<file path="config.mk">
export PLATFORM = ihp-sg13g2
export DESIGN_NAME = sw_port_arbiter
export DESIGN_NICKNAME = d
export VERILOG_FILES = /design/src/rtl/sw_port_arbiter.sv
export SDC_FILE = /design/constraint.sdc
export NUM_CORES = 1
export LEC_CHECK = 0
export BUFFER_PORTS_ARGS = -buffer_cell sg13g2_buf_2
export CAP_MARGIN = 20
export CELL_PAD_IN_SITES_DETAIL_PLACEMENT = 0
export CELL_PAD_IN_SITES_GLOBAL_PLACEMENT = 1
export CORE_UTILIZATION = 40
export CTS_CLUSTER_DIAMETER = 150
export CTS_CLUSTER_SIZE = 5
export DETAILED_ROUTE_END_ITERATION = 10
export PLACE_DENSITY = 0.91
export SYNTH_ARGS = -nofsm -noshare
export SYNTH_HDL_FRONTEND = slang
export SYNTH_SLANG_ARGS = --single-unit
</file>
<file path="constraint.sdc">
create_clock -name clk -period 10.96 [get_ports clk]
set_input_delay 1.096 -clock clk [delete_from_list [all_inputs] [get_ports clk]]
set_output_delay 1.096 -clock clk [all_outputs]
set_load 0.005 [all_outputs]
</file>
<file path="src/rtl/sw_port_arbiter.sv">
// Output-port arbiter: picks the highest-priority requesting input (round-robin
// on ties), then streams that input's packet one word per accepted cycle.
module sw_port_arbiter #(
  parameter int NUM_PORTS      = 16,
  parameter int DATA_WIDTH     = 32,
  parameter int WIDTH_PRIORITY = 3,
  parameter int WIDTH_LENGTH   = 9,
  parameter int TIMEOUT        = 255,
  parameter int WIDTH_SEL      = $clog2(NUM_PORTS)
) (
  input  logic                                 clk,
  input  logic                                 rst,
  input  logic [NUM_PORTS-1:0]                 req,
  input  logic [NUM_PORTS*WIDTH_PRIORITY-1:0]  req_priority,
  input  logic [NUM_PORTS*WIDTH_LENGTH-1:0]    req_length,
  input  logic [NUM_PORTS-1:0]                 in_vld,
  input  logic [NUM_PORTS*DATA_WIDTH-1:0]      in_data,
  input  logic                                 full,
  output logic [NUM_PORTS-1:0]                 grant,
  output logic                                 out_vld,
  output logic [DATA_WIDTH-1:0]                out_data,
  output logic [WIDTH_SEL-1:0]                 out_src,
  output logic                                 busy,
  output logic                                 pkt_done,
  output logic                                 timeout_err
);
  localparam int IDLE_W = $clog2(TIMEOUT + 1);
  localparam logic [0:0] S_IDLE = 1'b0;
  localparam logic [0:0] S_XFER = 1'b1;

  logic [NUM_PORTS-1:0][WIDTH_PRIORITY-1:0] prio_a;
  logic [NUM_PORTS-1:0][WIDTH_LENGTH-1:0]   len_a;
  logic [NUM_PORTS-1:0][DATA_WIDTH-1:0]     data_a;

  assign prio_a = req_priority;
  assign len_a  = req_length;
  assign data_a = in_data;

  logic [0:0]              state_q, state_d;
  logic [WIDTH_SEL-1:0]    owner_q, owner_d;
  logic [WIDTH_SEL-1:0]    rr_ptr_q, rr_ptr_d;
  logic [WIDTH_LENGTH-1:0] len_q, len_d;
  logic [WIDTH_LENGTH:0]   cnt_q, cnt_d;
  logic [IDLE_W-1:0]       idle_q, idle_d;
  logic                    out_vld_q, out_vld_d;
  logic [DATA_WIDTH-1:0]   out_data_q, out_data_d;
  logic                    pkt_done_q, pkt_done_d;
  logic                    timeout_err_q, timeout_err_d;

  // Scan starts just past the last completed owner; strict '>' keeps the
  // first hit in scan order among equal priorities.
  logic                      win_found;
  logic [WIDTH_SEL-1:0]      win_idx;
  logic [WIDTH_PRIORITY-1:0] win_prio;
  logic [WIDTH_SEL-1:0]      scan;

  always_comb begin
    win_found = 1'b0;
    win_idx   = '0;
    win_prio  = '0;
    scan      = '0;
    for (int k = 1; k <= NUM_PORTS; k++) begin
      scan = WIDTH_SEL'((int'(rr_ptr_q) + k) % NUM_PORTS);
      if (req[scan] && (!win_found || prio_a[scan] > win_prio)) begin
        win_found = 1'b1;
        win_idx   = scan;
        win_prio  = prio_a[scan];
      end
    end
  end

  logic xfer, accept, last, expire;

  assign xfer   = (state_q == S_XFER);
  assign accept = xfer && in_vld[owner_q] && !full;
  assign last   = accept && (cnt_q == {1'b0, len_q});
  assign expire = xfer && !accept && (idle_q == IDLE_W'(TIMEOUT - 1));

  always_comb begin
    state_d       = state_q;
    owner_d       = owner_q;
    rr_ptr_d      = rr_ptr_q;
    len_d         = len_q;
    cnt_d         = cnt_q;
    idle_d        = idle_q;
    out_vld_d     = accept;
    out_data_d    = accept ? data_a[owner_q] : out_data_q;
    pkt_done_d    = 1'b0;
    timeout_err_d = 1'b0;
    if (!xfer) begin
      if (win_found) begin
        state_d = S_XFER;
        owner_d = win_idx;
        len_d   = len_a[win_idx];
        cnt_d   = '0;
        idle_d  = '0;
      end
    end else if (accept) begin
      cnt_d  = cnt_q + 1'b1;
      idle_d = '0;
      if (last) begin
        state_d    = S_IDLE;
        pkt_done_d = 1'b1;
        rr_ptr_d   = owner_q;
      end
    end else if (expire) begin
      // Aborted packets do not advance the round-robin pointer.
      state_d       = S_IDLE;
      timeout_err_d = 1'b1;
    end else begin
      idle_d = idle_q + 1'b1;
    end
  end

  always_ff @(posedge clk) begin
    if (rst) begin
      state_q       <= S_IDLE;
      owner_q       <= '0;
      rr_ptr_q      <= WIDTH_SEL'(NUM_PORTS - 1);
      len_q         <= '0;
      cnt_q         <= '0;
      idle_q        <= '0;
      out_vld_q     <= 1'b0;
      out_data_q    <= '0;
      pkt_done_q    <= 1'b0;
      timeout_err_q <= 1'b0;
    end else begin
      state_q       <= state_d;
      owner_q       <= owner_d;
      rr_ptr_q      <= rr_ptr_d;
      len_q         <= len_d;
      cnt_q         <= cnt_d;
      idle_q        <= idle_d;
      out_vld_q     <= out_vld_d;
      out_data_q    <= out_data_d;
      pkt_done_q    <= pkt_done_d;
      timeout_err_q <= timeout_err_d;
    end
  end

  always_comb begin
    grant = '0;
    if (xfer && !full) grant[owner_q] = 1'b1;
  end

  assign out_vld     = out_vld_q;
  assign out_data    = out_data_q;
  assign out_src     = owner_q;
  assign busy        = xfer;
  assign pkt_done    = pkt_done_q;
  assign timeout_err = timeout_err_q;

endmodule

</file>
==> impl_metrics.ini, run 1 <==
[synth]
synth_sequential_area_ratio_pct = 11.3
synth.area.mux_share_pct = 42.8
synth.lib_cells_used.distinct = 41
post_synth.cell_area_avg_um2 = 14.8
ys.flop_type = dfrbpq_1
ys_ff_latch = 71
yosys.area.top_type_share_pct = 27.3
synth_compound_area_share_pct = 13.1
yosys.area.top_type = mux4_1
synth_xor_xnor_area_share_pct = 1.56
simple_gate_fraction_of_synth_area_pct = 18.2
synth-warning-count = 1
synth_comb_area_leader = multiplexers
synth_area_um2 = 30700
syn-instance-count = 2078
post_synth_main_area_contributors = mux4_1 27%, mux2_1 15%, dfrbpq_1 11%

[sta]
clock_skew_ns = 0.0127
postLayoutSetupSlackWorst_ns = 0.624
tightestPinTransition_ns = 0.734
fmax_mhz = 96.8
min_period_ns = 10.34
slew_headroom_pct = 70.7
fin_crit_sh_pct = 94.3
report.final.slew_viol_count = 0
setup-violations-final = 0
number_of_max_fanout_violations_in_the_final_report = 1
fin_worst_hold_slack_ns = 0.298
report.final.hold_viol_count = 0

[worst_setup_path]
cpLargestDelayFamily = compound AO/OA/AOI/OAI gates
worstPathArrival_ns = 10.52
rr_endpoint = len_q[5]$_SDFFE_PP0P_
crit_fanout = 8
regToRegSetupSlack_ns = 0.62
path_buf_inv = 13
criticalPathCategory = reg -> reg
cp_slowest_cell = a221oi_1
rr_worst_depth = 51
crit_path_max_incr_delay_ns = 0.31
endpoint_kind = register
rr_startpoint = rr_ptr_q[1]$_SDFFE_PP1P_
required_time_reported_for_the_critical_path_endpoint_ns = 11.14
critical-path-top-cell-by-count = buf_1
startpoint_type = register

[global_route]
grt_max_degree = 17
antenna_violations_before_repair = 0
grt_usage_pct = 16.4
global_route.overflow_total = 0
grt_pass1_vias = 20100
wire_length_of_the_first_global_routing_pass_um = 176000

[route]
routed-via-count = 20800
detail_route.first_pass.iterations = 5
dr_wl_metal3_um = 48700
wirelength_metal2_um = 61900
post_drt_antenna_nets = 0
route.metal4.wl_um = 17300
wl_um = 128000
route.detailed.drc = 0
vias_per_cell = 7.23
detail_route.wl_per_cell_um = 44.6
drt_iter0_drc = 2136

[finish]
instances_no_fill = 2878
final_util_pct = 49.9
area_growth_syn_to_layout_pct = 22.3
post_route_cells_drive_above_1_share_pct = 29.3
nFillCells = 4439
n_antenna_cell = 0
num-nets-final = 3610
finish.instance_area_um2 = 37600

[place]
finalWeightedCongestion = 0.822
placement.cell_area_um2 = 36700
number_of_instances_in_the_placed_design = 2841
dpl.hpwl_um = 115000
pre_cts_ws_ns = 0.367
port-buffer-count = 794

[floorplanning]
taps = 0
core.rowCount = 72
io-pin-count = 795
initial_core_util_pct = 40.8
die_area_um2 = 97500
die_h_um = 312
die-width_um = 312
floorplan.core_area_um2 = 75400

[worst_hold_path]
holdCritPathClass = reg -> reg
hold_path_end = out_data[28]$_SDFFE_PP0P_
count_of_cells_along_the_worst_hold_path = 2
hp-start = out_data[28]$_SDFFE_PP0P_

[clock_network]
cts_tree = built
htreeDepth = 4
resize_count_post_cts = 0
clock-sinks = 71
cts_root_buf = buf_8
path_clk_slew_ns = 0.03
number_of_buffers_created_by_cts = 17
cts.path.max_buffers = 2
clkLatencyLatePin_ns = 0.31

[power]
power_per_cell_area_nw_per_um2 = 128
switching_part_of_the_total_pct = 46.1
power_frac_seq_pct = 9.1
clock_group_share_of_total_power_pct = 6.7
ir_worst_vdd_uv = 5750
p_switching_mw = 2.22
p_comb_share_pct = 84.3
power.leakage_nw = 2590
cell_internal_power_mw = 2.59

[job]
reported_max_cap_violation_count = 0

[status]
result_of_the_run = finished with violations
violated_checks = max-fanout violations
==> flip-flops by register name, summed over array words and instances, names as in the netlist <==
signal / cells
cnt_q: 10
pkt_done: 1
len_q: 9
out_src: 4
busy: 1
out_data: 32
rr_ptr_q: 4
out_vld: 1
idle_q: 8
timeout_err: 1
==> repair_timing <==
action                                  4_1_cts  5_1_grt
endpoints found under the setup margin        0       13
setup buffers                                 0       11
hold buffers                                  0        0
==> layout make-up <==
class	instances	area (um2)	share of cell area [%]
clock buffer	17	749	1.99
sequential	71	3480	9.25
inverter	182	1010	2.67
multi-input combinational	1550	23300	61.9
tie	71	515	1.37
timing repair buffer	978	8550	22.7
clock inverter	9	49.0	0.130
==> through the flow <==
step / TNS [ns] / total power, mW
final: 0 / 4.81
after global routing: -0.103 / 5.14
after CTS: 0 / 4.74
after detailed placement: 0 / 4.40
after global placement: 0 / 4.33
after floorplan: 0 / 4.11
==> synthesized netlist by cell type, types with 51 or more instances <==
library cell and instances:
nor2_1 117, dfrbpq_1 71, nand3_1 51, buf_1 172
a21oi_1 121, inv_1 180, a22oi_1 58, mux4_1 220
mux2_1 256, nand2_1 188, and2_1 55, o21ai_1 133
==> cells by family after synthesis <==
family / after synthesis
simple gates: 643
mux: 483
buf+inv: 456
compound gates: 391
flops: 71
xor+xnor: 33
other cells: 1
==> power groups by stage <==
stage                     clock network, mW  registers, mW  logic (mW)
after floorplan                           0          0.428        3.68
after global placement                    0          0.440        3.89
after detailed placement                  0          0.441        3.96
after CTS                             0.327          0.437        3.98
after global routing                  0.339          0.441        4.36
final                                 0.320          0.437        4.05
==> how the worst max path moves through the flow <==
stage                                         from                     to  slack, ns  cells past startpoint
after floorplan                    req_priority[1]  len_q[4]$_SDFFE_PP0P_       2.87                     58
after global placement    rr_ptr_q[0]$_SDFFE_PP1P_  len_q[2]$_SDFFE_PP0P_       0.84                     45
after detailed placement  rr_ptr_q[1]$_SDFFE_PP1P_  len_q[7]$_SDFFE_PP0P_       0.37                     46
after CTS                 rr_ptr_q[1]$_SDFFE_PP1P_  len_q[7]$_SDFFE_PP0P_       0.36                     46
after global routing      rr_ptr_q[1]$_SDFFE_PP1P_  len_q[5]$_SDFFE_PP0P_      -0.03                     51
final                     rr_ptr_q[1]$_SDFFE_PP1P_  len_q[5]$_SDFFE_PP0P_       0.62                     51
==> layer usage <==
layer	share of wire (%)	GRT usage [%]
Metal2	48	41.0
Metal3	38	22.3
Metal4	14	4.75
Metal5	0.29	0.00701
==> cell usage in the layout, fill, tap and decap left out, types with 6 or more instances in the layout <==
cell / n
mux2_2: 7
or2_1: 31
nor2b_1: 46
or3_1: 7
a22oi_1: 58
a21o_1: 28
nor2_1: 117
mux2_1: 256
nand2_1: 188
mux4_1: 220
dfrbpq_1: 71
or4_1: 7
nand2b_1: 27
nor3_1: 34
nor4_1: 18
nand4_1: 20
xor2_1: 15
a221oi_1: 49
buf_16: 16
o21ai_1: 133
xnor2_1: 18
tiehi: 71
buf_1: 180
buf_2: 798
nor2_2: 6
and3_1: 11
and2_1: 55
inv_1: 189
nand3_1: 51
nand3b_1: 10
a21oi_1: 121
==> tightest hold or removal path, cell delays in order (launching register included) <==
cell,delay [ns]
dfrbpq_1,0.18
nand2_1,0.03
a21oi_1,0.05
No activity file was read; power rests on OpenSTA's default activity.
==> run 2, diff against run 1 <==
--- a/config.mk
+++ b/config.mk
@@ -5,11 +5,12 @@
 export SDC_FILE = /design/constraint.sdc
 export NUM_CORES = 1
 export LEC_CHECK = 0
+export ABC_AREA = 1
 export BUFFER_PORTS_ARGS = -buffer_cell sg13g2_buf_2
 export CAP_MARGIN = 20
 export CELL_PAD_IN_SITES_DETAIL_PLACEMENT = 0
 export CELL_PAD_IN_SITES_GLOBAL_PLACEMENT = 1
-export CORE_UTILIZATION = 40
+export CORE_UTILIZATION = 35
 export CTS_CLUSTER_DIAMETER = 150
 export CTS_CLUSTER_SIZE = 5
 export DETAILED_ROUTE_END_ITERATION = 10
==> impl_metrics.ini, run 2 <==
[synth]
post_synth_main_area_contributors = dfrbpq_1 14%, a22oi_1 12%, nand2_1 11%
synthMostInstantiatedCell = nand2_1
synth_sequential_area_ratio_pct = 13.6
yosys.area.top_type = dfrbpq_1
synth_area_um2 = 25600
syn-instance-count = 2429
ys.flop_type = dfrbpq_1
synth.lib_cells_used.distinct = 38
yosys.area.top_type_share_pct = 13.6
synth.top_cells.by_count = 402 x nand2_1, 278 x a22oi_1, 260 x nand3_1
synth-warning-count = 1
post_synth.cell_area_avg_um2 = 10.5
ys_ff_latch = 71

[floorplanning]
initial_core_util_pct = 35.3
core.rowCount = 71
die_h_um = 306
io-pin-count = 795
taps = 0
die_area_um2 = 93300
die-width_um = 306
floorplan.core_area_um2 = 72500

[worst_setup_path]
path_buf_inv = 13
cpLargestDelayFamily = simple AND/OR/NAND/NOR gates
criticalPathCategory = reg -> reg
critical-path-top-cell-by-count = nand2_2
crit_fanout = 8
required_time_reported_for_the_critical_path_endpoint_ns = 11.15
worstPathArrival_ns = 10.12
startpoint_type = register
endpoint_kind = register
crit_path_max_incr_delay_ns = 0.23
cp_slowest_cell = dfrbpq_1

[global_route]
wire_length_of_the_first_global_routing_pass_um = 150000
grt_usage_pct = 14.2
global_route.overflow_total = 0
grt_max_degree = 17
antenna_violations_before_repair = 0
grt_pass1_vias = 20000

[finish]
n_antenna_cell = 0
layout_common_cells = 805 x buf_2, 400 x nand2_1, 278 x a22oi_1, 260 x nand3_1, 259 x a21oi_1
leading_cell_type_in_the_layout_fill_and_taps_excluded = buf_2
largest_register_ff_count = 32
num-nets-final = 4100
finish.instance_area_um2 = 33100
nFillCells = 4940
post_route_cells_drive_above_1_share_pct = 29.6
final_util_pct = 45.7
area_growth_syn_to_layout_pct = 29.3

[clock_network]
cts_tree = built
path_clk_slew_ns = 0.03
htreeDepth = 4
clkLatencyLatePin_ns = 0.30
number_of_buffers_created_by_cts = 17
cts_root_buf = buf_8
clock-sinks = 71
postCtsHoldBufs = 0
cts.path.max_buffers = 2

[sta]
slew_headroom_pct = 78.8
fmax_mhz = 101
setup-violations-final = 0
rsz_0062_raised_after_global_routing = false
min_period_ns = 9.93
fin_crit_sh_pct = 90.6
report.final.hold_viol_count = 0
tightestPinTransition_ns = 0.531
report.final.slew_viol_count = 0
sum_neg_setup_slack_ns = 0
number_of_max_fanout_violations_in_the_final_report = 1
clock_skew_ns = 0.00896

[route]
vias_per_cell = 6.20
detail_route.wl_per_cell_um = 31.8
detail_route.first_pass.iterations = 5
route.detailed.drc = 0
drt_iter0_drc = 1615
post_drt_antenna_nets = 0
routed-via-count = 20900
wl_um = 107000

[job]
reported_max_cap_violation_count = 0

[status]
violated_checks = max-fanout violations
result_of_the_run = finished with violations

[place]
port-buffer-count = 794
finalWeightedCongestion = 0.672
dpl.hpwl_um = 95700
placement.cell_area_um2 = 32200

[worst_hold_path]
holdCritPathClass = reg -> reg
==> run 2: cell count changes after synthesis, sizes merged, moves of 31 or more <==
cell	change
a22oi	+220
nor2	+31
mux4	-220
nand2b	+111
buf	-62
mux2	-241
o21ai	+33
or2	-31
nand2	+338
and2	-42
a221oi	-47
a21oi	+139
nand3	+209
==> run 2: final timing paths <==
check / from / endpoint / slack [ns] / depth (start not counted)
setup / recovery: rr_ptr_q[2]$_SDFFE_PP1P_ / len_q[2]$_SDFFE_PP0P_ / 1.03 / 118
hold / removal: cnt_q[9]$_SDFFE_PP0P_ / cnt_q[9]$_SDFFE_PP0P_ / 0.29 / 2
setup reg to reg: rr_ptr_q[2]$_SDFFE_PP1P_ / len_q[2]$_SDFFE_PP0P_ / 1.03 / 118
hold reg to reg: cnt_q[9]$_SDFFE_PP0P_ / cnt_q[9]$_SDFFE_PP0P_ / 0.29 / 2
==> run 2: worst min-delay path: stages (launching register included) <==
cell and delay (ns):
dfrbpq_1 0.18, a21oi_1 0.05, nor3_1 0.03
==> run 2: what timing repair did <==
action	4_1_cts	5_1_grt
setup endpoints to repair	0	9
setup buffers	0	9
resized for setup	0	12
hold endpoints to repair	0	0
==> run 2: cells by family (layout without fill, tap and decap cells) <==
| logic type | after synthesis | in the layout | share of synthesized area, % |
|---|---|---|---|
| buffers and inverters | 390 | 1259 | 15.5 |
| XOR/XNOR | 13 | 13 | 0.737 |
| AO/OA/AOI/OAI | 744 | 744 | 28.9 |
| multiplexers | 22 | 22 | 1.57 |
| AND/OR/NAND/NOR | 1188 | 1188 | 39.7 |
| flip-flops | 71 | 71 | 13.6 |
| other | 1 | 71 | 0.0283 |
==> run 2: through the flow <==
stage | worst slack, ns | instances | hold WS (ns)
after floorplan | 2.66 | 2499 | 0.264
after global placement | 1.06 | 3333 | 0.282
after detailed placement | 0.718 | 3333 | 0.279
after CTS | 0.725 | 3359 | 0.288
after global routing | 0.0276 | 3368 | 0.318
final | 1.03 | 3368 | 0.287
==> run 2: area by class of cell <==
| class | instances | area [um2] | share of cell area [%] |
|---|---|---|---|
| Multi-Input combinational cell | 1967 | 18200 | 54.8 |
| Timing Repair Buffer | 1055 | 9120 | 27.5 |
| Sequential cell | 71 | 3480 | 10.5 |
| Inverter | 178 | 1050 | 3.17 |
| Clock buffer | 17 | 749 | 2.26 |
| Tie cell | 71 | 515 | 1.56 |
| Clock inverter | 9 | 49.0 | 0.148 |
==> run 2: metal layers <==
metal | share of wire, % | track usage (%) | routed length, um | vias up
Metal4 | 6.1 | 0.373 | 6540 | 41
Metal1 | - | - | - | 10200
Metal5 | 0.76 | 0.279 | 812 | -
Metal3 | 47 | 24.3 | 50200 | 945
Metal2 | 46 | 32.5 | 49700 | 9735
Power of run 2 is not shown: default switching activity piles up to over one toggle a cycle in this logic, so the estimate is an artifact.
==> run 3, diff against run 2 <==
--- a/config.mk
+++ b/config.mk
@@ -6,7 +6,7 @@
 export NUM_CORES = 1
 export LEC_CHECK = 0
 export ABC_AREA = 1
-export BUFFER_PORTS_ARGS = -buffer_cell sg13g2_buf_2
+export BUFFER_PORTS_ARGS = -buffer_cell sg13g2_buf_1
 export CAP_MARGIN = 20
 export CELL_PAD_IN_SITES_DETAIL_PLACEMENT = 0
 export CELL_PAD_IN_SITES_GLOBAL_PLACEMENT = 1
==> impl_metrics.ini, run 3 (synthesized netlist as in run 2, its figures left out) <==
[status]
result_of_the_run = finished with violations
violated_checks = max-fanout violations

[route]
vias_per_cell = 6.23
detail_route.wl_per_cell_um = 31.2
routed-via-count = 21000
wl_um = 105000
drt_iter0_drc = 1706
post_drt_antenna_nets = 0
detail_route.first_pass.iterations = 5
route.detailed.drc = 0

[floorplanning]
die_h_um = 306
initial_core_util_pct = 35.3
floorplan.core_area_um2 = 72500
core.rowCount = 71
io-pin-count = 795
taps = 0
die_area_um2 = 93300
die-width_um = 306

[sta]
report.final.slew_viol_count = 0
fin_crit_sh_pct = 90.7
number_of_max_fanout_violations_in_the_final_report = 1
report.final.hold_viol_count = 0
postLayoutSetupSlackWorst_ns = 1.01
slew_headroom_pct = 76.6
clock_skew_ns = 0.00599
fmax_mhz = 101
setup-violations-final = 0
min_period_ns = 9.95
tightestPinTransition_ns = 0.586

[worst_setup_path]
endpoint_kind = register
worstPathArrival_ns = 10.12
startpoint_type = register
required_time_reported_for_the_critical_path_endpoint_ns = 11.14
regToRegSetupSlack_ns = 1.01
crit_path_max_incr_delay_ns = 0.30
criticalPathCategory = reg -> reg
crit_fanout = 8
critical-path-top-cell-by-count = nand2_2
cp_slowest_cell = nor2b_1

[global_route]
grt_max_degree = 17
grt_pass1_vias = 20100
global_route.overflow_total = 0
antenna_violations_before_repair = 0
wire_length_of_the_first_global_routing_pass_um = 149000
grt_usage_pct = 14.0

[job]
reported_max_cap_violation_count = 0

[clock_network]
number_of_buffers_created_by_cts = 17
cts_root_buf = buf_8
clock-sinks = 71
path_clk_slew_ns = 0.03
cts_tree = built
postCtsHoldBufs = 0
htreeDepth = 4
cts.path.max_buffers = 2
clkLatencyLatePin_ns = 0.30

[place]
finalWeightedCongestion = 0.672
dpl.hpwl_um = 93500
placement.cell_area_um2 = 30800
pre_cts_ws_ns = 0.803
port-buffer-count = 794

[finish]
largest_register_ff_count = 32
finish.instance_area_um2 = 31700
n_antenna_cell = 0
nFillCells = 4919
area_growth_syn_to_layout_pct = 23.7
post_route_cells_drive_above_1_share_pct = 6.12
layout_common_cells = 1,038 x buf_1, 402 x nand2_1, 278 x a22oi_1, 260 x nand3_1, 259 x a21oi_1
num-nets-final = 4099
leading_cell_type_in_the_layout_fill_and_taps_excluded = buf_1

[worst_hold_path]
holdCritPathClass = reg -> reg
run 3: worst paths after layout:
kind / to / from / cells after the start
min reg2reg: out_data[3]$_SDFFE_PP0P_ / out_data[3]$_SDFFE_PP0P_ / 2
max: len_q[7]$_SDFFE_PP0P_ / rr_ptr_q[1]$_SDFFE_PP1P_ / 119
min: out_data[3]$_SDFFE_PP0P_ / out_data[3]$_SDFFE_PP0P_ / 2
max reg2reg: len_q[7]$_SDFFE_PP0P_ / rr_ptr_q[1]$_SDFFE_PP1P_ / 119
run 3: what timing repair did:
action / CTS / global route
resized for setup: 0 / 15
endpoints found under the hold margin: 0 / 0
setup buffers: 0 / 10
setup endpoints to repair: 0 / 10
run 3: stage by stage:
step	cells	setup TNS, ns	hold slack [ns]	utilization [%]
after floorplan	2499	0	0.264	-
after global routing	3367	-0.00446	0.322	43.7
after detailed placement	3331	0	0.285	42.4
final	3367	0	0.303	43.7
after CTS	3357	0	0.302	43.5
after global placement	3331	0	0.277	42.4
run 3: final cells by class:
| class | instances | area (um2) | share of cell area [%] |
|---|---|---|---|
| multi-input cells | 1967 | 18200 | 57.3 |
| tie cells | 71 | 515 | 1.63 |
| inverters | 178 | 1050 | 3.31 |
| clock inverters | 9 | 49.0 | 0.155 |
| clock buffers | 17 | 749 | 2.36 |
| flip-flops and latches | 71 | 3480 | 11.0 |
| repair buffers | 1054 | 7690 | 24.3 |
run 3: critical path: cells and delay by family, from the launching register on:
| kind | cells | cell delay (ns) |
|---|---|---|
| buffers and inverters | 12 | 2.07 |
| flip-flops | 1 | 0.26 |
| AO/OA/AOI/OAI | 4 | 0.49 |
| AND/OR/NAND/NOR | 103 | 6.96 |
run 3: metal layers:
layer   track usage (%)  wire, um  vias up
Metal5            0.110       609        -
Metal4            0.651      7770       52
Metal3             24.2     49700     1037
Metal2             31.6     47000     9689
Metal1                -         -    10200
Power of run 3 is left out for the same reason.
